Note: the PDK is modified. The flow below ran on IHP SG13G2 with a modified .lib file, in which the cells' delays, pin capacitances and power were randomly rescaled. The results are therefore not those of the original IHP SG13G2. The other PDK files (.lef, .gds, wire RC) are unchanged.

File: src/rtl/decoder_seq_pkg.sv
// Shared types and constants for the ji3 decoder/sequencer: op codes, branch codes,
// phase indices, opcode bytes and the decoded control-field struct.
package ji3_pkg;

  typedef enum logic [3:0] {
    OP_ADD = 4'd0,  OP_SUB = 4'd1,  OP_CMP = 4'd2,  OP_AND = 4'd3,
    OP_OR  = 4'd4,  OP_XOR = 4'd5,  OP_NEG = 4'd6,  OP_NOT = 4'd7,
    OP_SLL = 4'd8,  OP_SRL = 4'd9,  OP_SRA = 4'd10, OP_LD  = 4'd11,
    OP_ST  = 4'd12, OP_MOV = 4'd13, OP_LIL = 4'd14, OP_HLT = 4'd15
  } op_t;

  localparam logic [1:0] BR_NONE = 2'b00;
  localparam logic [1:0] BR_B    = 2'b10;
  localparam logic [1:0] BR_BCC  = 2'b01;

  localparam int PH_F = 0;
  localparam int PH_R = 1;
  localparam int PH_X = 2;
  localparam int PH_M = 3;
  localparam int PH_W = 4;

  typedef enum logic [2:0] {S_F, S_R, S_X, S_M, S_W} state_t;

  localparam logic [7:0] OPC_LD    = 8'h8B;
  localparam logic [7:0] OPC_MOVST = 8'h89;
  localparam logic [7:0] OPC_LIL   = 8'h66;
  localparam logic [7:0] OPC_ADD   = 8'h01;
  localparam logic [7:0] OPC_SUB   = 8'h29;
  localparam logic [7:0] OPC_CMP   = 8'h39;
  localparam logic [7:0] OPC_AND   = 8'h21;
  localparam logic [7:0] OPC_OR    = 8'h09;
  localparam logic [7:0] OPC_XOR   = 8'h31;
  localparam logic [7:0] OPC_ALUI  = 8'h83;
  localparam logic [7:0] OPC_UNARY = 8'hF7;
  localparam logic [7:0] OPC_SHI   = 8'hC1;
  localparam logic [7:0] OPC_JMP   = 8'h90;
  localparam logic [7:0] OPC_HLT   = 8'hF4;

  typedef struct packed {
    op_t        op;
    logic       use_im;
    logic [1:0] br;
    logic       load;    // LD: load_en level for the whole instruction
    logic       st;      // memory write in X
    logic       wr_reg;  // register-file write in M
    logic       jmp;     // branch commit in M
    logic       hlt;
  } ctl_t;

endpackage

File: src/rtl/decoder_seq_if.sv
// Instruction handshake plus decoded-control bus between fetch, decoder and ALU/regfile.
// ir is transferred on a rising edge where ir_valid & ir_ready; ir_valid may rise freely,
// ir_ready never depends on ir_valid, and ir must be stable while ir_valid is high.
interface decoder_seq_if #(
  parameter int DW  = 32,
  parameter int RAW = 3
) ();
  logic           ir_valid;
  logic           ir_ready;
  logic [31:0]    ir;
  logic           stall;
  logic [4:0]     phase;
  logic [3:0]     op;
  logic [DW-1:0]  im;
  logic           use_im;
  logic [1:0]     br;
  logic [RAW-1:0] ra1;
  logic [RAW-1:0] ra2;
  logic           load_en;
  logic           wren_mem;
  logic           wren_reg;
  logic           cr_taken;
  logic           illegal;
  logic           halted;

  modport master (
    output ir_valid, ir, stall,
    input  ir_ready, phase, op, im, use_im, br, ra1, ra2,
           load_en, wren_mem, wren_reg, cr_taken, illegal, halted
  );

  modport slave (
    input  ir_valid, ir, stall,
    output ir_ready, phase, op, im, use_im, br, ra1, ra2,
           load_en, wren_mem, wren_reg, cr_taken, illegal, halted
  );
endinterface

File: src/rtl/decoder_seq_comb.sv
// Pure combinational instruction decode: ir -> control fields, immediate, register
// addresses and an illegal flag. Illegal encodings collapse to a harmless ADD.
module decoder_seq_comb
  import ji3_pkg::*;
#(
  parameter int DW      = 32,
  parameter int RAW     = 3,
  parameter int SEXT_IM = 1,
  parameter int JMP_OFS = 3
) (
  input  logic [31:0]    ir,
  output ctl_t           ctl,
  output logic [DW-1:0]  im,
  output logic [RAW-1:0] ra1,
  output logic [RAW-1:0] ra2,
  output logic           illegal
);
  logic          bad;
  logic [DW-1:0] imm_ext;
  wire           unused_ir_lo = ^ir[7:0];

  assign ra1 = ir[19+RAW-1 -: RAW];
  assign ra2 = ir[16+RAW-1 -: RAW];

  always_comb begin
    if (SEXT_IM != 0) imm_ext = DW'($signed(ir[15:8]));
    else              imm_ext = DW'(ir[15:8]);
  end

  always_comb begin
    ctl = '0;
    ctl.op = OP_ADD;
    bad = 1'b0;
    im = '0;
    case (ir[31:24])
      OPC_LD:    begin ctl.op = OP_LD; ctl.load = 1'b1; ctl.wr_reg = 1'b1; end
      OPC_MOVST: begin
        if (ir[23:22] == 2'b11) begin ctl.op = OP_MOV; ctl.wr_reg = 1'b1; end
        else                    begin ctl.op = OP_ST;  ctl.st = 1'b1;     end
      end
      OPC_LIL:   begin ctl.op = OP_LIL; ctl.use_im = 1'b1; ctl.wr_reg = 1'b1; end
      OPC_ADD:   begin ctl.op = OP_ADD; ctl.wr_reg = 1'b1; end
      OPC_SUB:   begin ctl.op = OP_SUB; ctl.wr_reg = 1'b1; end
      OPC_CMP:   ctl.op = OP_CMP;
      OPC_AND:   begin ctl.op = OP_AND; ctl.wr_reg = 1'b1; end
      OPC_OR:    begin ctl.op = OP_OR;  ctl.wr_reg = 1'b1; end
      OPC_XOR:   begin ctl.op = OP_XOR; ctl.wr_reg = 1'b1; end
      OPC_ALUI: begin
        ctl.use_im = 1'b1;
        ctl.wr_reg = 1'b1;
        case (ir[23:19])
          5'b11000: ctl.op = OP_ADD;
          5'b11101: ctl.op = OP_SUB;
          5'b11111: begin ctl.op = OP_CMP; ctl.wr_reg = 1'b0; end
          5'b11100: ctl.op = OP_AND;
          5'b11001: ctl.op = OP_OR;
          5'b11110: ctl.op = OP_XOR;
          default:  bad = 1'b1;
        endcase
      end
      OPC_UNARY: begin
        ctl.wr_reg = 1'b1;
        case (ir[23:19])
          5'b11011: ctl.op = OP_NEG;
          5'b11010: ctl.op = OP_NOT;
          default:  bad = 1'b1;
        endcase
      end
      OPC_SHI: begin
        ctl.use_im = 1'b1;
        ctl.wr_reg = 1'b1;
        case (ir[23:19])
          5'b11100: ctl.op = OP_SLL;
          5'b11101: ctl.op = OP_SRL;
          5'b11111: ctl.op = OP_SRA;
          default:  bad = 1'b1;
        endcase
      end
      OPC_JMP: begin
        ctl.use_im = 1'b1;
        ctl.jmp = 1'b1;
        case (ir[23:20])
          4'b1110: ctl.br = BR_B;
          4'b0111: ctl.br = BR_BCC;
          default: bad = 1'b1;
        endcase
      end
      OPC_HLT:   begin ctl.op = OP_HLT; ctl.hlt = 1'b1; end
      default:   bad = 1'b1;
    endcase
    // Jump displacement is relative to the next instruction, hence the length offset.
    if (ctl.use_im) im = ctl.jmp ? imm_ext + DW'(JMP_OFS) : imm_ext;
    if (bad) begin
      ctl = '0;
      ctl.op = OP_ADD;
      im = '0;
    end
    illegal = bad;
  end
endmodule

File: src/rtl/decoder_seq.sv
// ji3 decoder with its own F/R/X/M/W phase sequencer: accepts one instruction per
// handshake in F, holds decoded fields until the next accept, and times write strobes.
module decoder_seq
  import ji3_pkg::*;
#(
  parameter int DW      = 32,
  parameter int RAW     = 3,
  parameter int SEXT_IM = 1,
  parameter int JMP_OFS = 3
) (
  input logic          clk,
  input logic          rst,
  decoder_seq_if.slave bus
);
  state_t         state, state_n;
  ctl_t           ctl_d, ctl_q;
  logic [DW-1:0]  im_d, im_q;
  logic [RAW-1:0] ra1_d, ra2_d, ra1_q, ra2_q;
  logic           ill_d, ill_q;
  logic           halted_q, wren_mem_q, wren_reg_q, cr_taken_q;
  logic           ready, accept;
  logic [4:0]     phase;

  decoder_seq_comb #(.DW(DW), .RAW(RAW), .SEXT_IM(SEXT_IM), .JMP_OFS(JMP_OFS)) u_comb (
    .ir(bus.ir), .ctl(ctl_d), .im(im_d), .ra1(ra1_d), .ra2(ra2_d), .illegal(ill_d)
  );

  assign ready  = (state == S_F) & ~bus.stall & ~halted_q & ~rst;
  assign accept = bus.ir_valid & ready;

  always_comb begin
    state_n = state;
    if (!bus.stall) begin
      case (state)
        S_F:     if (accept) state_n = S_R;
        S_R:     state_n = S_X;
        S_X:     state_n = S_M;
        S_M:     state_n = S_W;
        S_W:     state_n = S_F;
        default: state_n = S_F;
      endcase
    end
  end

  always_comb begin
    phase = '0;
    case (state)
      S_F:     phase[PH_F] = 1'b1;
      S_R:     phase[PH_R] = 1'b1;
      S_X:     phase[PH_X] = 1'b1;
      S_M:     phase[PH_M] = 1'b1;
      S_W:     phase[PH_W] = 1'b1;
      default: phase[PH_F] = 1'b1;
    endcase
  end

  always_ff @(posedge clk) begin
    if (rst) begin
      state      <= S_F;
      ctl_q      <= '0;
      im_q       <= '0;
      ra1_q      <= '0;
      ra2_q      <= '0;
      ill_q      <= 1'b0;
      halted_q   <= 1'b0;
      wren_mem_q <= 1'b0;
      wren_reg_q <= 1'b0;
      cr_taken_q <= 1'b0;
    end else begin
      state <= state_n;
      if (accept) begin
        ctl_q <= ctl_d;
        im_q  <= im_d;
        ra1_q <= ra1_d;
        ra2_q <= ra2_d;
        ill_q <= ill_d;
      end
      // Strobes are registered against the phase being entered; a stall freezes them.
      if (!bus.stall) begin
        wren_mem_q <= (state_n == S_X) & ctl_q.st;
        wren_reg_q <= (state_n == S_M) & ctl_q.wr_reg;
        cr_taken_q <= (state_n == S_M) & ctl_q.jmp;
        if (state == S_W && ctl_q.hlt) halted_q <= 1'b1;
      end
    end
  end

  assign bus.ir_ready = ready;
  assign bus.phase    = phase;
  assign bus.op       = ctl_q.op;
  assign bus.im       = im_q;
  assign bus.use_im   = ctl_q.use_im;
  assign bus.br       = ctl_q.br;
  assign bus.ra1      = ra1_q;
  assign bus.ra2      = ra2_q;
  assign bus.load_en  = ctl_q.load;
  assign bus.wren_mem = wren_mem_q;
  assign bus.wren_reg = wren_reg_q;
  assign bus.cr_taken = cr_taken_q;
  assign bus.illegal  = ill_q;
  assign bus.halted   = halted_q;
endmodule

File: src/flat_wrapper.sv
// flat-port wrapper written by rule: the top's interface ports become plain ports
module decoder_seq_flat import ji3_pkg::*;
#(
  parameter int DW      = 32,
  parameter int RAW     = 3,
  parameter int SEXT_IM = 1,
  parameter int JMP_OFS = 3
)
  (clk, rst, bus_ir_valid, bus_ir, bus_stall, bus_ir_ready, bus_phase, bus_op, bus_im, bus_use_im, bus_br, bus_ra1, bus_ra2, bus_load_en, bus_wren_mem, bus_wren_reg, bus_cr_taken, bus_illegal, bus_halted);
  decoder_seq_if #(.DW(DW), .RAW(RAW)) bus_i ();
  input logic clk;
  input logic rst;
  input wire logic [$bits(bus_i.ir_valid)-1:0] bus_ir_valid;
  input wire logic [$bits(bus_i.ir)-1:0] bus_ir;
  input wire logic [$bits(bus_i.stall)-1:0] bus_stall;
  output wire logic [$bits(bus_i.ir_ready)-1:0] bus_ir_ready;
  output wire logic [$bits(bus_i.phase)-1:0] bus_phase;
  output wire logic [$bits(bus_i.op)-1:0] bus_op;
  output wire logic [$bits(bus_i.im)-1:0] bus_im;
  output wire logic [$bits(bus_i.use_im)-1:0] bus_use_im;
  output wire logic [$bits(bus_i.br)-1:0] bus_br;
  output wire logic [$bits(bus_i.ra1)-1:0] bus_ra1;
  output wire logic [$bits(bus_i.ra2)-1:0] bus_ra2;
  output wire logic [$bits(bus_i.load_en)-1:0] bus_load_en;
  output wire logic [$bits(bus_i.wren_mem)-1:0] bus_wren_mem;
  output wire logic [$bits(bus_i.wren_reg)-1:0] bus_wren_reg;
  output wire logic [$bits(bus_i.cr_taken)-1:0] bus_cr_taken;
  output wire logic [$bits(bus_i.illegal)-1:0] bus_illegal;
  output wire logic [$bits(bus_i.halted)-1:0] bus_halted;
  assign bus_i.ir_valid = bus_ir_valid;
  assign bus_i.ir = bus_ir;
  assign bus_i.stall = bus_stall;
  assign bus_ir_ready = bus_i.ir_ready;
  assign bus_phase = bus_i.phase;
  assign bus_op = bus_i.op;
  assign bus_im = bus_i.im;
  assign bus_use_im = bus_i.use_im;
  assign bus_br = bus_i.br;
  assign bus_ra1 = bus_i.ra1;
  assign bus_ra2 = bus_i.ra2;
  assign bus_load_en = bus_i.load_en;
  assign bus_wren_mem = bus_i.wren_mem;
  assign bus_wren_reg = bus_i.wren_reg;
  assign bus_cr_taken = bus_i.cr_taken;
  assign bus_illegal = bus_i.illegal;
  assign bus_halted = bus_i.halted;
  decoder_seq #(.DW(DW), .RAW(RAW), .SEXT_IM(SEXT_IM), .JMP_OFS(JMP_OFS)) u_core (.clk(clk), .rst(rst), .bus(bus_i));
endmodule
File: config.mk
export PLATFORM = ihp-sg13g2
export DESIGN_NAME = decoder_seq_flat
export DESIGN_NICKNAME = d
export VERILOG_FILES = /design/src/rtl/decoder_seq_pkg.sv /design/src/rtl/decoder_seq_if.sv /design/src/rtl/decoder_seq_comb.sv /design/src/rtl/decoder_seq.sv /design/src/flat_wrapper.sv
export SDC_FILE = /design/constraint.sdc
export NUM_CORES = 1
export LEC_CHECK = 0
export BUFFER_PORTS_ARGS = -buffer_cell sg13g2_buf_2
export CORE_MARGIN = 25
export CORE_UTILIZATION = 50
export CTS_CLUSTER_DIAMETER = 120
export DETAILED_ROUTE_END_ITERATION = 10
export HOLD_SLACK_MARGIN = 0.15
export LIB_FILES = /design/modified/sg13g2_stdcell_typ_1p20V_25C.lib
export PLACE_DENSITY = 0.89
export SETUP_SLACK_MARGIN = 0.1
export SLEW_MARGIN = 0
export SYNTH_ARGS = -nofsm -noshare
export SYNTH_HDL_FRONTEND = slang
export SYNTH_SLANG_ARGS = --single-unit
File: constraint.sdc
create_clock -name clk -period 2.6 [get_ports clk]
set_input_delay 0.52 -clock clk [delete_from_list [all_inputs] [get_ports clk]]
set_output_delay 0.52 -clock clk [all_outputs]
set_load 0.02 [all_outputs]
File: ihp-sg13g2_excerpts/config.mk
# Some lines of ihp-sg13g2/config.mk
# A value set with ?= is a default, which the design's own settings replace.
export DONT_USE_CELLS += \
sg13g2_lgcp_1 \
sg13g2_sighold \
sg13g2_slgcp_1 \
sg13g2_dfrbp_2
export IO_PLACER_V ?= Metal2
export IO_PLACER_H ?= Metal3
export MIN_ROUTING_LAYER    ?= Metal2
export MAX_ROUTING_LAYER    ?= Metal5
File: ihp-sg13g2_excerpts/tech.lef
# Some lines of ihp-sg13g2/lef/sg13g2_tech.lef
LAYER Metal2
  TYPE ROUTING ;
  DIRECTION VERTICAL ;
  PITCH 0.48 ;
  WIDTH 0.20 ;
END Metal2
LAYER Metal3
  TYPE ROUTING ;
  DIRECTION HORIZONTAL ;
  PITCH 0.42 ;
  WIDTH 0.20 ;
END Metal3
LAYER Metal4
  TYPE ROUTING ;
  DIRECTION VERTICAL ;
  PITCH 0.48 ;
  WIDTH 0.20 ;
END Metal4
LAYER Metal5
  TYPE ROUTING ;
  DIRECTION HORIZONTAL ;
  PITCH 0.42 ;
  WIDTH 0.20 ;
END Metal5
# Some lines of ihp-sg13g2/lef/sg13g2_stdcell.lef
SITE CoreSite
  CLASS CORE ;
  SIZE 0.48 BY 3.78 ;
END CoreSite
File: ihp-sg13g2_excerpts/setRC.tcl
# Some lines of ihp-sg13g2/setRC.tcl
# kohm/um and pF/um, for estimates until the routed wires are extracted.
set_layer_rc -layer Metal2 -resistance 2.53519E-03 -capacitance 1.69121E-04
set_layer_rc -layer Metal3 -resistance 1.54329E-03 -capacitance 1.82832E-04
set_layer_rc -layer Metal4 -resistance 6.31424E-04 -capacitance 1.66454E-04
set_layer_rc -layer Metal5 -resistance 6.84051E-04 -capacitance 8.57431E-05
set_wire_rc -signal -resistance 2.07259E-03 -capacitance 1.73072E-04
set_wire_rc -clock -resistance 2.48603E-03 -capacitance 1.44812E-04
File: ihp-sg13g2_excerpts/modified/cells.lib
/* modified .lib (not the original values) */
/* An excerpt, not the whole library; the values are the modified ones that the flow read. Cells:
   for some kinds of gate, the type with the most instances after synthesis of the first run. Some
   cells of the worst setup path after layout of the first run are included. Delay tables are given
   for some arcs of that path, cut to the rows and columns near its slews and loads. Further tables
   are examples, with their first few index points only. Other cells, attributes and tables are
   omitted. */
/* /design/modified/sg13g2_stdcell_typ_1p20V_25C.lib (modified) */
library (sg13g2_stdcell_typ_1p20V_25C) {
  delay_model : table_lookup;
  capacitive_load_unit (1,pf);
  leakage_power_unit : "1pW";
  time_unit : "1ns";
  voltage_unit : "1V";
  input_threshold_pct_fall : 50;
  input_threshold_pct_rise : 50;
  nom_voltage : 1.2;
  output_threshold_pct_fall : 50;
  output_threshold_pct_rise : 50;
  slew_lower_threshold_pct_fall : 20;
  slew_lower_threshold_pct_rise : 20;
  slew_upper_threshold_pct_fall : 80;
  slew_upper_threshold_pct_rise : 80;
  power_lut_template (POWER_7x7ds1) {
    variable_1 : input_transition_time;
    variable_2 : total_output_net_capacitance;
  }
  lu_table_template (TIMING_DELAY_7x7ds1) {
    variable_1 : input_net_transition;
    variable_2 : total_output_net_capacitance;
  }
  power_lut_template (passive_POWER_7x1ds1) {
    variable_1 : input_transition_time;
  }
  cell (sg13g2_a21oi_1) {
    area : 9.072;
    cell_leakage_power : 98.4502;
    pin (Y) {
      direction : "output";
      function : "!((A1*A2)+B1)";
      max_capacitance : 0.3;
      timing () {
        related_pin : "A1";
        timing_sense : negative_unate;
        timing_type : combinational;
        cell_rise (TIMING_DELAY_7x7ds1) {
          index_1 ("0.0186, 0.0966");
          index_2 ("0.001, 0.0234");
          values ( \
            "0.0492557, 0.187638", \
            "0.0762802, 0.22172" \
          );
        }
      }
    }
    pin (A1) {
      direction : "input";
      capacitance : 0.00358656;
    }
    pin (A2) {
      direction : "input";
      capacitance : 0.00362889;
    }
    pin (B1) {
      direction : "input";
      capacitance : 0.00342517;
    }
  }
  cell (sg13g2_and2_1) {
    area : 9.072;
    cell_leakage_power : 166.508;
    pin (X) {
      direction : "output";
      function : "(A*B)";
      max_capacitance : 0.3;
      timing () {
        related_pin : "B";
        timing_sense : positive_unate;
        timing_type : combinational;
        cell_rise (TIMING_DELAY_7x7ds1) {
          index_1 ("0.0186, 0.0966, 0.174");
          index_2 ("0.001, 0.0234, 0.039");
          values ( \
            "0.0779508, 0.153678, 0.201627", \
            "0.11196, 0.188555, 0.236566", \
            "0.135146, 0.213059, 0.261132" \
          );
        }
      }
    }
    pin (A) {
      direction : "input";
      capacitance : 0.0029748;
    }
    pin (B) {
      direction : "input";
      capacitance : 0.00296726;
    }
  }
  cell (sg13g2_buf_1) {
    area : 7.2576;
    cell_leakage_power : 91.5631;
    pin (X) {
      direction : "output";
      function : "A";
      max_capacitance : 0.3;
      internal_power () {
        related_pin : "A";
        rise_power (POWER_7x7ds1) {
          index_1 ("0.0186, 0.0966, 0.174");
          index_2 ("0.001, 0.0234, 0.039");
          values ( \
            "0.00777161, 0.00832921, 0.00831489", \
            "0.00740255, 0.00785959, 0.00796404", \
            "0.00745421, 0.0077895, 0.00780122" \
          );
        }
      }
    }
    pin (A) {
      direction : "input";
      capacitance : 0.00278397;
    }
  }
  cell (sg13g2_buf_2) {
    area : 9.072;
    pin (X) {
      direction : "output";
      function : "A";
      max_capacitance : 0.6;
      timing () {
        related_pin : "A";
        timing_sense : positive_unate;
        timing_type : combinational;
        cell_rise (TIMING_DELAY_7x7ds1) {
          index_1 ("0.0186, 0.0966");
          index_2 ("0.001, 0.0468");
          values ( \
            "0.0627965, 0.141346", \
            "0.104729, 0.18449" \
          );
        }
        cell_fall (TIMING_DELAY_7x7ds1) {
          index_1 ("0.0186, 0.0966");
          index_2 ("0.001, 0.0468");
          values ( \
            "0.0683734, 0.137276", \
            "0.109008, 0.179367" \
          );
        }
      }
    }
    pin (A) {
      direction : "input";
      capacitance : 0.00322169;
    }
  }
  cell (sg13g2_dfrbpq_1) {
    area : 48.9888;
    cell_leakage_power : 638.145;
    pin (Q) {
      direction : "output";
      function : "IQ";
      max_capacitance : 0.3;
      timing () {
        related_pin : "CLK";
        timing_sense : non_unate;
        timing_type : rising_edge;
        cell_rise (TIMING_DELAY_7x7ds1) {
          index_1 ("0.0186, 0.0966");
          index_2 ("0.001, 0.0234");
          values ( \
            "0.106292, 0.150658", \
            "0.13184, 0.176597" \
          );
        }
      }
    }
    pin (CLK) {
      direction : "input";
      capacitance : 0.00293586;
      internal_power () {
        rise_power (passive_POWER_7x1ds1) {
          index_1 ("0.0186, 0.0966");
          values ( \
            "0.00972118, 0.00938124" \
          );
        }
      }
    }
    pin (D) {
      direction : "input";
      capacitance : 0.0015048;
    }
    pin (RESET_B) {
      direction : "input";
      capacitance : 0.00539186;
    }
    ff (IQ,IQN) {
      clear : "RESET_B'";
      clocked_on : "CLK";
      next_state : "D";
    }
  }
  cell (sg13g2_inv_1) {
    area : 5.4432;
    cell_leakage_power : 49.1425;
    pin (Y) {
      direction : "output";
      function : "!(A)";
      max_capacitance : 0.3;
      timing () {
        related_pin : "A";
        timing_sense : negative_unate;
        timing_type : combinational;
        cell_rise (TIMING_DELAY_7x7ds1) {
          index_1 ("0.0186, 0.0966, 0.174");
          index_2 ("0.001, 0.0234");
          values ( \
            "0.0131614, 0.054334", \
            "0.0254934, 0.0815226", \
            "0.031654, 0.103059" \
          );
        }
      }
    }
    pin (A) {
      direction : "input";
      capacitance : 0.00355564;
    }
  }
  cell (sg13g2_nand2_1) {
    area : 7.2576;
    cell_leakage_power : 125.931;
    pin (Y) {
      direction : "output";
      function : "!(A*B)";
      max_capacitance : 0.3;
      timing () {
        related_pin : "A";
        timing_sense : negative_unate;
        timing_type : combinational;
        cell_rise (TIMING_DELAY_7x7ds1) {
          index_1 ("0.0186, 0.0966");
          index_2 ("0.001, 0.0234, 0.039");
          values ( \
            "0.0152211, 0.0581964, 0.0871643", \
            "0.0292828, 0.0867737, 0.116775" \
          );
        }
      }
      internal_power () {
        related_pin : "B";
        rise_power (POWER_7x7ds1) {
          index_1 ("0.0186, 0.0966");
          index_2 ("0.001, 0.0234");
          values ( \
            "0.00299231, 0.00321864", \
            "0.0027583, 0.00300982" \
          );
        }
      }
    }
    pin (A) {
      direction : "input";
      capacitance : 0.00314566;
    }
    pin (B) {
      direction : "input";
      capacitance : 0.00324615;
    }
  }
  cell (sg13g2_nor2_1) {
    area : 7.2576;
    cell_leakage_power : 115.264;
    pin (Y) {
      direction : "output";
      function : "!(A+B)";
      max_capacitance : 0.3;
    }
    pin (A) {
      direction : "input";
      capacitance : 0.00301027;
    }
    pin (B) {
      direction : "input";
      capacitance : 0.00288987;
    }
  }
  cell (sg13g2_nor4_2) {
    area : 21.7728;
    pin (Y) {
      direction : "output";
      function : "!(A+B+C+D)";
      max_capacitance : 0.6;
      timing () {
        related_pin : "A";
        timing_sense : negative_unate;
        timing_type : combinational;
        cell_rise (TIMING_DELAY_7x7ds1) {
          index_1 ("0.0186, 0.0966");
          index_2 ("0.001, 0.0468");
          values ( \
            "0.0811789, 0.281863", \
            "0.0997618, 0.300848" \
          );
        }
      }
    }
    pin (A) {
      direction : "input";
      capacitance : 0.00570129;
    }
    pin (B) {
      direction : "input";
      capacitance : 0.00565999;
    }
    pin (C) {
      direction : "input";
      capacitance : 0.00561534;
    }
    pin (D) {
      direction : "input";
      capacitance : 0.00547863;
    }
  }
  cell (sg13g2_o21ai_1) {
    area : 9.072;
    cell_leakage_power : 126.64;
    pin (Y) {
      direction : "output";
      function : "!((A1+A2)*B1)";
      max_capacitance : 0.3;
      timing () {
        related_pin : "A1";
        timing_sense : negative_unate;
        timing_type : combinational;
        cell_rise (TIMING_DELAY_7x7ds1) {
          index_1 ("0.0186, 0.0966, 0.174");
          index_2 ("0.001, 0.0234");
          values ( \
            "0.0487943, 0.163248", \
            "0.0696043, 0.186903", \
            "0.0831353, 0.207148" \
          );
        }
      }
    }
    pin (A1) {
      direction : "input";
      capacitance : 0.00276467;
    }
    pin (A2) {
      direction : "input";
      capacitance : 0.00273929;
    }
    pin (B1) {
      direction : "input";
      capacitance : 0.0026319;
    }
  }
  cell (sg13g2_or2_1) {
    area : 9.072;
    cell_leakage_power : 82.7244;
    pin (X) {
      direction : "output";
      function : "(A+B)";
      max_capacitance : 0.3;
      timing () {
        related_pin : "A";
        timing_sense : positive_unate;
        timing_type : combinational;
        cell_rise (TIMING_DELAY_7x7ds1) {
          index_1 ("0.0186, 0.0966, 0.174");
          index_2 ("0.001, 0.0234, 0.039");
          values ( \
            "0.0563667, 0.122341, 0.165774", \
            "0.0935304, 0.160028, 0.203514", \
            "0.117497, 0.184864, 0.228309" \
          );
        }
      }
    }
    pin (A) {
      direction : "input";
      capacitance : 0.00237;
    }
    pin (B) {
      direction : "input";
      capacitance : 0.00220524;
    }
  }
  cell (sg13g2_tiehi) {
    area : 7.2576;
    cell_leakage_power : 53.4208;
    pin (L_HI) {
      direction : "output";
      function : "1";
    }
  }
  cell (sg13g2_xnor2_1) {
    area : 14.5152;
    cell_leakage_power : 231.773;
    pin (Y) {
      direction : "output";
      function : "!(A^B)";
      max_capacitance : 0.3;
      timing () {
        related_pin : "A";
        timing_sense : non_unate;
        timing_type : combinational;
        cell_rise (TIMING_DELAY_7x7ds1) {
          index_1 ("0.0186, 0.0966");
          index_2 ("0.001, 0.0234, 0.039");
          values ( \
            "0.0359014, 0.123034, 0.182389", \
            "0.0540789, 0.144265, 0.20386" \
          );
        }
      }
    }
    pin (A) {
      direction : "input";
      capacitance : 0.00483474;
    }
    pin (B) {
      direction : "input";
      capacitance : 0.00437595;
    }
  }
}
(results with the modified .lib)
Cells and area after synthesis of the first run, for the excerpt's cell types

Instances and area:

| cell type        | count | area (sq um) |
|---|---|---|
| nand2_1          | 44    | 319.3 |
| dfrbpq_1         | 35    | 1714.6 |
| buf_1            | 34    | 246.8 |
| nor2_1           | 26    | 188.7 |
| o21ai_1          | 20    | 181.4 |
| a21oi_1          | 19    | 172.4 |
| inv_1            | 16    | 87.1 |
| xnor2_1          | 8     | 116.1 |
| and2_1           | 6     | 54.4 |
| nor4_2           | 2     | 43.5 |
| buf_2            | 2     | 18.1 |
| or2_1            | 2     | 18.1 |
| tiehi            | 1     | 7.3 |
| other types (17) | 89    | 968.6 |
| all cells        | 304   | 4136.5 |

Cell delays on the worst setup path of the routed design of the first run

With extracted wires. A load is pins plus wire; the timer also models wire resistance, so a delay can differ from the table's value at that load.

Kind: input to output
Input arrival: 0.5200 ns

Arcs:

| cell type | timing arc | edges      | input wire delay (ns) | slew at the input (ns) | fanout | load capacitance (pF) | arc delay (ns) | arrival at the output (ns) |
|---|---|---|---|---|---|---|---|---|
| buf_2     | A->X       | fall->fall | 0.0001                | 0.0002                 | 5      | 0.0242                | 0.0933         | 0.6134 |
| nor4_2    | A->Y       | fall->rise | 0.0003                | 0.0540                 | 2      | 0.0092                | 0.1257         | 0.7394 |
| and2_1    | B->X       | rise->rise | 0.0001                | 0.1008                 | 2      | 0.0094                | 0.1418         | 0.8812 |
| buf_2     | A->X       | rise->rise | 0.0001                | 0.0572                 | 1      | 0.0302                | 0.1336         | 1.0149 |

Arrival: 1.0158 ns
Data required time: 2.0800 ns
Setup slack: 1.0642 ns

(results with the modified .lib)
==> impl_results.md, run 1 <==
- Status: completed
- Worst-path fanout max: 5
- Initial antenna violation count: 0
- Initial Util: around 53%
- Final HPWL DP: 8070 um
- Initial DRC count: 158
- Largest net degree at the start of global routing: 9
- Total CTS buffers: 9
- Clock Sinks: 35
- Leakage: 189 nW
- Cts repair resizes: 0
- Core footprint: 7850 sq um
- Vias per cell: 5.58
- R2R Path Start: u_core.state[1]
- Hold buffers post-CTS: 0
- Fin Hold WS: 0.194 ns
- Tcrit/Tclk final: between 50% and 60%
- Setup tns final: 0 ns
- Drt first pass iters: 4
- Setup crit end kind: primary output
- Kind of critical path: primary input to primary output
- Layout filler cell count: 417
- Max Slew Vio Count: 0
- Routed WL: between 9000 and 10000 um
- Area of the die: around 20000 sq um
- # DRC: 0
- Min Tclk post-route: 1.54 ns
- Share of cells above drive strength 1: around a quarter
- Peak Freq: 0.651 GHz
- # diodes: 0
- Register Area: 1710 sq um
- Max Cap Violations: 0
- CP Launch Point: bus_stall
- Max reg flops: 9
- Crit path to: bus_ir_ready
- Die width: approximately 140 um
- Cells after DPL: around 400
- Yosys reg bits: 35
- H-tree levels: 3
- Die Y: approximately 140 um
- Final setup skew: 0.00436 ns
- Cell Area, Placed: slightly below 5000 sq um
- Non-filler cells, final: 412
- Final setup fails: 0
- Number of I/O pins: 93
- Number of global-route vias before repair: between 2000 and 2500
- Tapcell Cnt: 0
- GPL Wtd Cong: 0.538
- Num rows: 23
- Post-DRT Antenna Nets: 0
- Synthesis-to-layout area growth: 23.2%
- Setup repair after global routing missed its margin: false
- CP arrival: 1.02 ns
- Multi-input gate area: a little under 2000 sq um
- Sequential share of the synthesized area: 41.5%
- CTS clk-pin slew, worst paths: 0.05 ns
- Yosys cell types: 30
- Gate Count Post-Synth: approximately 300
- Startpoint class of the critical path: primary input
- Max-fanout violation count: 0
- Final Hold Violating Endpoints: 0
- Commonest non-fill, non-tap cell in the layout: buf_2
- Syn Area/Cell: 13.6 sq um
- Cell Pwr Density: 225 nW/um^2
- Port bufs: 84
- Commonest non-fill, non-tap cells in the layout: 89 x buf_2, 44 x nand2_1, 35 x dfrbpq_1, 35 x tiehi, 26 x nor2_1
- Critical Path RT: 2.08 ns
- Design area: 5100 sq um
- WL/cell: ~24 um
- Final worst slack: around 1.1 ns
- Slew margin rel.: 84.6%
- Vias post-DR: 2300
- Yosys warns: 1
- Tightest Hold Check Type: register to register
- Total grt overflow: 0
- Max Root-Sink Buffers: 2
- Final nets: about 450
- Mapped Area: 4140 sq um
- Post-Place Worst Slack: ~0.86 ns
- Skew-Pair Late Insertion Delay: between 0.2 and 0.3 ns
- CTS root buffer: buf_4
- Worst reg2reg path endpoint: u_core.bus.op[2]
- Worst Max-Slew Pin Slew: 0.385 ns
- GRT Resource Usage Total: 6.69%
- Max rail drop VDD: approximately 2000 uV
- Reg2Reg Setup Slack: 1.45 ns
- FF-to-FF path depth: 8
- CTS tree: built
- Setup Fix Bufs, Post-CTS: 0
- First-pass GRT wire length: 14700 um
cell usage after synthesis (all sizes together):
master	instances	area, sq um
a21oi	20	187
a221oi	6	87.1
a22oi	8	86.8
and2	6	54.4
and3	2	25.4
and4	1	14.5
buf	41	347
dfrbpq	35	1710
inv	16	87.1
nand2	44	319
nand2b	11	99.8
nand3	15	136
nand3b	2	25.4
nand4	4	43.5
nor2	26	189
nor2b	7	67.1
nor3	13	118
nor4	11	142
o21ai	20	181
or2	2	18.1
or3	1	12.7
tiehi	1	7.26
xnor2	8	116
xor2	4	58.1
kinds of logic after synthesis:
| logic type | synth area share (%) |
|---|---|
| xor gates and xnor gates | 4.21 |
| AOI/OAI and AO/OA | 13.1 |
| buffers and inverters | 10.5 |
| and+or+nand+nor | 30.6 |
| other | 0.175 |
| DFF | 41.5 |
report_power, final:
part / total [W] / internal (W) / switching, W
registers: 0.000653 / 0.000649 / 0.00000431
clock network: 0.000361 / 0.000222 / 0.000139
logic: 0.000131 / 0.0000590 / 0.0000724
through the flow:
| step | power (W) | util [%] |
|---|---|---|
| 2_1_floorplan | 0.000743 | - |
| 3_3_place_gp | 0.000789 | 62.7 |
| 3_5_place_dp | 0.000792 | 62.7 |
| 4_1_cts | 0.00115 | 65.0 |
| 5_1_grt | 0.00119 | 65.0 |
| 6_report | 0.00115 | 65.0 |
metal layers:
metal	global-route usage [%]	routed length, um	part of all wire (%)
Metal5	0	0	0
Metal4	0	260	2.7
Metal3	9.17	3760	39
Metal2	18.8	5660	58
cell type report:
cell class,instances,area share (%)
multi-input combinational,211,38.9
sequential,35,33.6
timing repair buffer,101,17.4
tie,35,4.98
clock buffer,14,3.45
inverter,16,1.71
worst min path at each step:
stage,slack (ns),from,endpoint,cells past startpoint
after CTS,0.19,u_core.bus.im[0],u_core.bus.im[0],2
after global placement,0.18,u_core.bus.im[0],u_core.bus.im[0],2
after detailed placement,0.18,u_core.bus.im[0],u_core.bus.im[0],2
after floorplan,0.19,u_core.bus.op[0],u_core.bus.op[0],2
after global routing,0.21,u_core.bus.im[2],u_core.bus.im[2],2
final,0.19,u_core.bus.im[0],u_core.bus.im[0],2
critical path, stage by stage:
cell	delay, ns
buf_2	0.09
nor4_2	0.13
and2_1	0.14
buf_2	0.13
No activity file was read; power rests on OpenSTA's default activity.
==> inputs of run 2 (changes only) <==
Settings changed: CORE_UTILIZATION 50 to 46, PLACE_DENSITY 0.89 to 0.86.
Clock period 2.6 ns to 1.3 ns, I/O delays scaled along.
(results with the modified .lib)
==> run 2 against run 1 <==
  * Die area grew 5.6%
  * Count of clock-buffer cells in the layout is the same
  * Core utilization shrank 2.9 points
  * Routed wire length grew 3.1%
  * Clock power grew 99%
  * Critical path type is now register to primary output
  * Register-to-register slack lost 1.1 ns
  * Power grew 100%
  * Cell count grew 4.1%
==> impl_results.md, run 2 (synthesized netlist as in run 1, its figures left out) <==
- Status: completed
- Synthesis-to-layout area growth: 28.2%
- Cell Pwr Density: 436 nW/um^2 (+94%)
- Vias per cell: 5.55 (-0.54%)
- CTS root buffer: buf_4
- CTS tree: built
- Tcrit/Tclk final: between 80% and 90%
- Max reg flops: 9 (unchanged)
- Commonest non-fill, non-tap cells in the layout: 92 x buf_2, 44 x nand2_1, 35 x dfrbpq_1, 35 x tiehi, 26 x nor2_1
- Number of global-route vias before repair: 2331 (+4.8%)
- Final Hold Violating Endpoints: 0 (unchanged)
- Critical Path RT: 1.04 ns (-1.04 ns)
- H-tree levels: 3 (unchanged)
- R2R Path Start: u_core.state[2]
- Core footprint: 8530 sq um (+8.8%)
- Setup repair after global routing missed its margin: false
- CP Launch Point: u_core.bus.im[30]
- First-pass GRT wire length: 15300 um (+4.2%)
- Tightest Hold Check Type: primary input to register
- Num rows: 24 (+4.3%)
- Worst reg2reg path endpoint: u_core.bus.im[2]
- Routed WL: 9980 um (+3.1%)
- Post-DRT Antenna Nets: 0 (unchanged)
- Slew margin rel.: 87.8% (+3.2 points)
- Area of the die: 21000 sq um (+5.6%)
- Initial DRC count: 219 (+39%)
- Peak Freq: around 0.9 GHz
- Share of cells above drive strength 1: 25.4% (+0.65 points)
- Final worst slack: 0.180 ns (-0.884 ns)
- Final HPWL DP: 8230 um (+2.0%)
- CP max stage cell: dfrbpq_1
- GPL Wtd Cong: 0.593 (+10%)
- Die Y: 145 um (+2.7%)
- Vias post-DR: 2382 (+3.6%)
- Max Slew Vio Count: 0 (unchanged)
- Clock Sinks: 35 (unchanged)
- Largest net degree at the start of global routing: 9 (unchanged)
- Worst path cell trace: buf_2 > buf_2 > buf_2
- Commonest non-fill, non-tap cell in the layout: buf_2
- Skew-Pair Late Insertion Delay: 0.27 ns (about the same)
- Worst Max-Slew Pin Slew: 0.306 ns (-0.0794 ns)
- Reg2Reg Setup Slack: 0.34 ns (-1.11 ns)
- Final nets: 462 (+3.8%)
- Leakage: 219 nW (+16%)
- Design area: 5300 sq um (+4.0%)
- Number of I/O pins: 93 (unchanged)
- Max stage delay on crit path: 0.16 ns (+0.02 ns)
- FF-to-FF path depth: 6 (-2)
- Kind of critical path: register to primary output
- Final core utilization: 62.1% (-2.9 points)
- Port bufs: 84 (unchanged)
- Metal3 Wirelength: 4120 um (+9.4%)
- # diodes: 0 (unchanged)
- Final setup skew: 0.00530 ns (+0.000941 ns)
- DRT Metal2 WL: 5230 um (-7.6%)
- WL/cell: 23.3 um (-1.0%)
- Max Cap Violations: 0 (unchanged)
- Total CTS buffers: 9 (unchanged)
- Tapcell Cnt: 0 (unchanged)
- Die width: 145 um (+2.7%)
- Setup Fix Bufs, Post-CTS: 0 (unchanged)
- # DRC: 0 (unchanged)
- Final setup fails: 0 (unchanged)
- Total Power: 0.00231 W (+100%)
- Worst-path fanout max: 8 (+3)
- Max-fanout violation count: 0 (unchanged)
- Fin Hold WS: 0.177 ns (-0.0165 ns)
- Max Root-Sink Buffers: 2 (unchanged)
- Min Tclk post-route: 1.12 ns
- Crit path top cell by count: buf_2
- Crit path to: bus_im[29]
- Total grt overflow: 0 (unchanged)
- Setup crit end kind: primary output
- CTS clk-pin slew, worst paths: 0.05 ns (about the same)
- CP arrival: 0.86 ns (-0.16 ns)
- Startpoint class of the critical path: register
- Initial antenna violation count: 0 (unchanged)
- Post-Place Worst Slack: -0.0164 ns (-0.873 ns)
- Drt first pass iters: 4 (unchanged)
- Initial Util: 48.5% (-4.3 points)
- Max rail drop VDD: 8150 uV (+300%)
- GRT Resource Usage Total: 6.46% (-0.24 points)
- Metal4 wire length: 633 um (+140%)
- Cell Area, Placed: 5040 sq um (+2.4%)
## run 2: changes by cell type in the layout (fill, tap and decap cells not counted), sizes merged
cell	delta
buf	+12
dlygate4sd3	+5
## run 2: critical path: cells and delay by family, from the launching register on
kind	cells	cell delay [ns]
buffers and inverters	3	0.43
flip-flops	1	0.16
## run 2: through the flow
step                      setup TNS (ns)  instances
after floorplan                        0        338
after global placement                 0        410
after detailed placement         -0.0164        410
after CTS                              0        428
after global routing                   0        429
final                                  0        429
## run 2: worst min-delay path by stage
stage	startpoint	endpoint	slack, ns	cells past startpoint
2_1_floorplan	u_core.bus.op[0]	u_core.bus.op[0]	0.19	2
3_3_place_gp	u_core.bus.im[4]	u_core.bus.im[4]	0.18	2
3_5_place_dp	u_core.bus.im[6]	u_core.bus.im[6]	0.18	2
4_1_cts	bus_ir[11]	u_core.bus.im[3]	0.16	3
5_1_grt	bus_ir[12]	u_core.bus.im[4]	0.16	3
6_report	bus_ir[9]	u_core.bus.im[1]	0.18	3
## run 2: layout make-up
| class | count | area (sq um) |
|---|---|---|
| fill | 465 | 3230 |
| multi-input combinational | 211 | 1980 |
| sequential | 35 | 1710 |
| timing repair buffer | 118 | 1090 |
| tie | 35 | 254 |
| clock buffer | 14 | 176 |
| inverter | 16 | 87.1 |
## run 2: power breakdown
group	total, W	internal [W]	switching (W)
Sequential	0.00131	0.00130	0.00000814
Combinational	0.000286	0.000139	0.000148
Clock	0.000719	0.000443	0.000276
## run 2: repair_timing
item | in CTS | in global routing
cloned | 0 | 0
hold buffers | 4 | 1
setup endpoints to repair | 8 | 8
gates resized for setup | 1 | 1
hold endpoints to repair | 4 | 1
## run 2: per-layer routing
layer	track usage (%)	part of all wire, %	vias to the layer above
Metal5	0	0	-
Metal3	9.36	41	87
Metal4	0.449	6.3	0
Metal1	-	-	1250
Metal2	16.9	52	1045
==> inputs of run 3 (changes only) <==
Settings changed: CORE_MARGIN 25 to not set, CORE_UTILIZATION 46 to 50, PLACE_DENSITY 0.86 to 0.89.
Clock period 1.3 ns to 1.2 ns, I/O delays scaled along.
(results with the modified .lib)
==> run 3 against run 2 <==
  * First-iteration DRC count decreased by 5.0%
  * Flip-flop and latch count unchanged
  * Worst setup slack got worse by 0.0083 ns
  * Core utilization increased by 7.2 points
==> impl_results.md, run 3 (synthesized netlist as in run 1, its figures left out) <==
- Status: completed
- Worst Max-Slew Pin Slew: 0.276 ns (-0.0295 ns)
- Tcrit/Tclk final: 85.7%
- Setup crit end kind: primary output
- Design area: 5440 sq um (+2.6%)
- CTS root buffer: buf_4
- Worst path cell trace: nor4_2 > and2_1 > buf_2
- Slew margin rel.: 89.0% (+1.2 points)
- Clock Sinks: 35 (unchanged)
- Critical Path RT: 0.96 ns (-0.08 ns)
- Final nets: 475 (+2.8%)
- GPL Wtd Cong: 0.511 (-14%)
- Port bufs: 84 (unchanged)
- Number of I/O pins: 93 (unchanged)
- Die Y: 126 um (-13%)
- Worst-path fanout max: 3 (-5)
- Setup repair after global routing missed its margin: true
- Final Hold Violating Endpoints: 0 (unchanged)
- Clk pwr share: 31.0% (about the same)
- Skew-Pair Late Insertion Delay: 0.26 ns (about the same)
- Min Tclk post-route: 1.03 ns
- Routed WL: 9650 um (-3.3%)
- Post-Place Worst Slack: -0.0311 ns (-0.0148 ns)
- Final setup fails: 0 (unchanged)
- # diodes: 0 (unchanged)
- Vias post-DR: 2470 (+3.7%)
- Max Slew Vio Count: 0 (unchanged)
- Net Sw Power: 0.000479 W (+11%)
- Drt first pass iters: 4 (unchanged)
- Max reg flops: 9 (unchanged)
- H-tree levels: 3 (unchanged)
- Initial antenna violation count: 0 (unchanged)
- Cell Pwr Density: 465 nW/um^2 (+6.6%)
- GRT Resource Usage Total: 8.33% (+1.9 points)
- Share of cells above drive strength 1: 26.0% (+0.61 points)
- Total Power: 0.00253 W (+9.4%)
- Vias per cell: 5.59 (+0.64%)
- Kind of critical path: register to primary output
- Max Root-Sink Buffers: 2 (unchanged)
- Max-fanout violation count: 0 (unchanged)
- CP max stage cell: dfrbpq_1
- Bufs and invs on worst path: 1 (-2)
- Cell Area, Placed: 5140 sq um (+2.0%)
- Number of global-route vias before repair: 2360 (+1.2%)
- Largest net degree at the start of global routing: 9 (unchanged)
- Commonest non-fill, non-tap cells in the layout: 95 x buf_2, 44 x nand2_1, 35 x tiehi
- Num rows: 23 (-4.2%)
- Initial DRC count: 208 (-5.0%)
- WL/cell: 21.8 um (-6.2%)
- Final setup skew: 0.00519 ns (-0.000105 ns)
- Tapcell Cnt: 0 (unchanged)
- Internal: 0.00205 W (+9.1%)
- CP arrival: 0.79 ns (-0.07 ns)
- Max stage delay on crit path: 0.14 ns (-0.02 ns)
- First-pass GRT wire length: 14700 um (-3.6%)
- Area of the die: 15900 sq um (-24%)
- Peak Freq: ~1 GHz
- # DRC: 0 (unchanged)
- Final worst slack: 0.172 ns (-0.00828 ns)
- Gate power share: 13.0% (+0.6 points)
- Synthesis-to-layout area growth: 31.5%
- Reg2Reg Setup Slack: 0.22 ns (-0.12 ns)
- Startpoint class of the critical path: register
- Total CTS buffers: 9 (unchanged)
- CTS clk-pin slew, worst paths: 0.05 ns (about the same)
- Leakage: 173 nW (-21%)
- Core footprint: 7850 sq um (-8.1%)
- Switching share of power: 18.9% (+0.25 points)
- Total grt overflow: 0 (unchanged)
- Commonest non-fill, non-tap cell in the layout: buf_2
- Die width: 126 um (-13%)
- Post-DRT Antenna Nets: 0 (unchanged)
- Worst path top cell family by delay: simple AND/OR/NAND/NOR gates
- Max Cap Violations: 0 (unchanged)
- Power share of the sequential group: 56.0% (-0.5 points)
- Tightest Hold Check Type: primary input to register
- Initial Util: 52.7% (+4.3 points)
- Final HPWL DP: 7780 um (-5.5%)
- Max rail drop VDD: 5160 uV (-37%)
- CTS tree: built
==> run 3: cell types whose count changed in the layout (fill, tap and decap cells not counted) <==
cell | before | now
nor2_2 | 0 | 1
buf_8 | 0 | 1
buf_1 | 22 | 29
dfrbpq_2 | 0 | 1
dfrbpq_1 | 35 | 34
buf_2 | 92 | 95
nor2_1 | 26 | 25
dlygate4sd3_1 | 5 | 7
==> run 3: power groups by stage <==
| stage | Combinational (W) | Clock [W] | Sequential [W] |
|---|---|---|---|
| CTS | 0.000319 | 0.000800 | 0.00142 |
| global route | 0.000356 | 0.000858 | 0.00142 |
| finish | 0.000330 | 0.000784 | 0.00142 |
| floorplan | 0.000173 | 0 | 0.00144 |
| detailed placement | 0.000305 | 0 | 0.00144 |
| global placement | 0.000296 | 0 | 0.00143 |
==> run 3: repair_timing <==
item                       in CTS  in global routing
setup buffers                   0                  0
hold endpoints to repair        5                  2
resized for setup               0                  4
hold buffers                    5                  2
setup endpoints to repair       0                 15
==> run 3: worst register-to-register path: stages (launching register included) <==
cell,delay [ns]
dfrbpq_1,0.14
nor4_2,0.12
and2_1,0.14
and2_1,0.20
buf_8,0.14
nand3_1,0.06
a21oi_1,0.08
==> run 3: final timing paths <==
| kind | endpoint | start | depth (start not counted) |
|---|---|---|---|
| hold reg to reg | u_core.bus.im[2] | u_core.bus.im[2] | 2 |
| setup reg to reg | u_core.ctl_q[3] | u_core.bus.halted | 6 |
| setup / recovery | bus_ir_ready | u_core.bus.halted | 3 |
| hold / removal | u_core.bus.im[4] | bus_ir[12] | 3 |
==> run 3: per-layer routing <==
metal	share of wire (%)	up-vias	wire (um)	GRT usage [%]
Metal4	6.7	0	651	0
Metal2	56	1088	5420	24.0
Metal1	-	1273	-	-
Metal3	37	109	3580	11.0
Metal5	0	-	0	0
==> run 3: cell type report <==
cell class,instances,area [sq um]
clock buffers,14,176
fillers,410,2400
inverters,16,87.1
multi-input cells,211,1980
flip-flops and latches,35,1720
tie cells,35,254
repair buffers,131,1220
==> run 3: per-stage QoR <==
| stage | utilization (%) | instances | setup TNS [ns] | hold slack [ns] |
|---|---|---|---|---|
| finish | 69.4 | 442 | 0 | 0.161 |
| global route | 69.4 | 442 | 0 | 0.156 |
| CTS | 68.8 | 440 | 0 | 0.151 |
| detailed placement | 65.5 | 421 | -0.220 | 0.183 |
| global placement | 65.5 | 421 | -0.100 | 0.182 |
| floorplan | - | 338 | 0 | 0.192 |
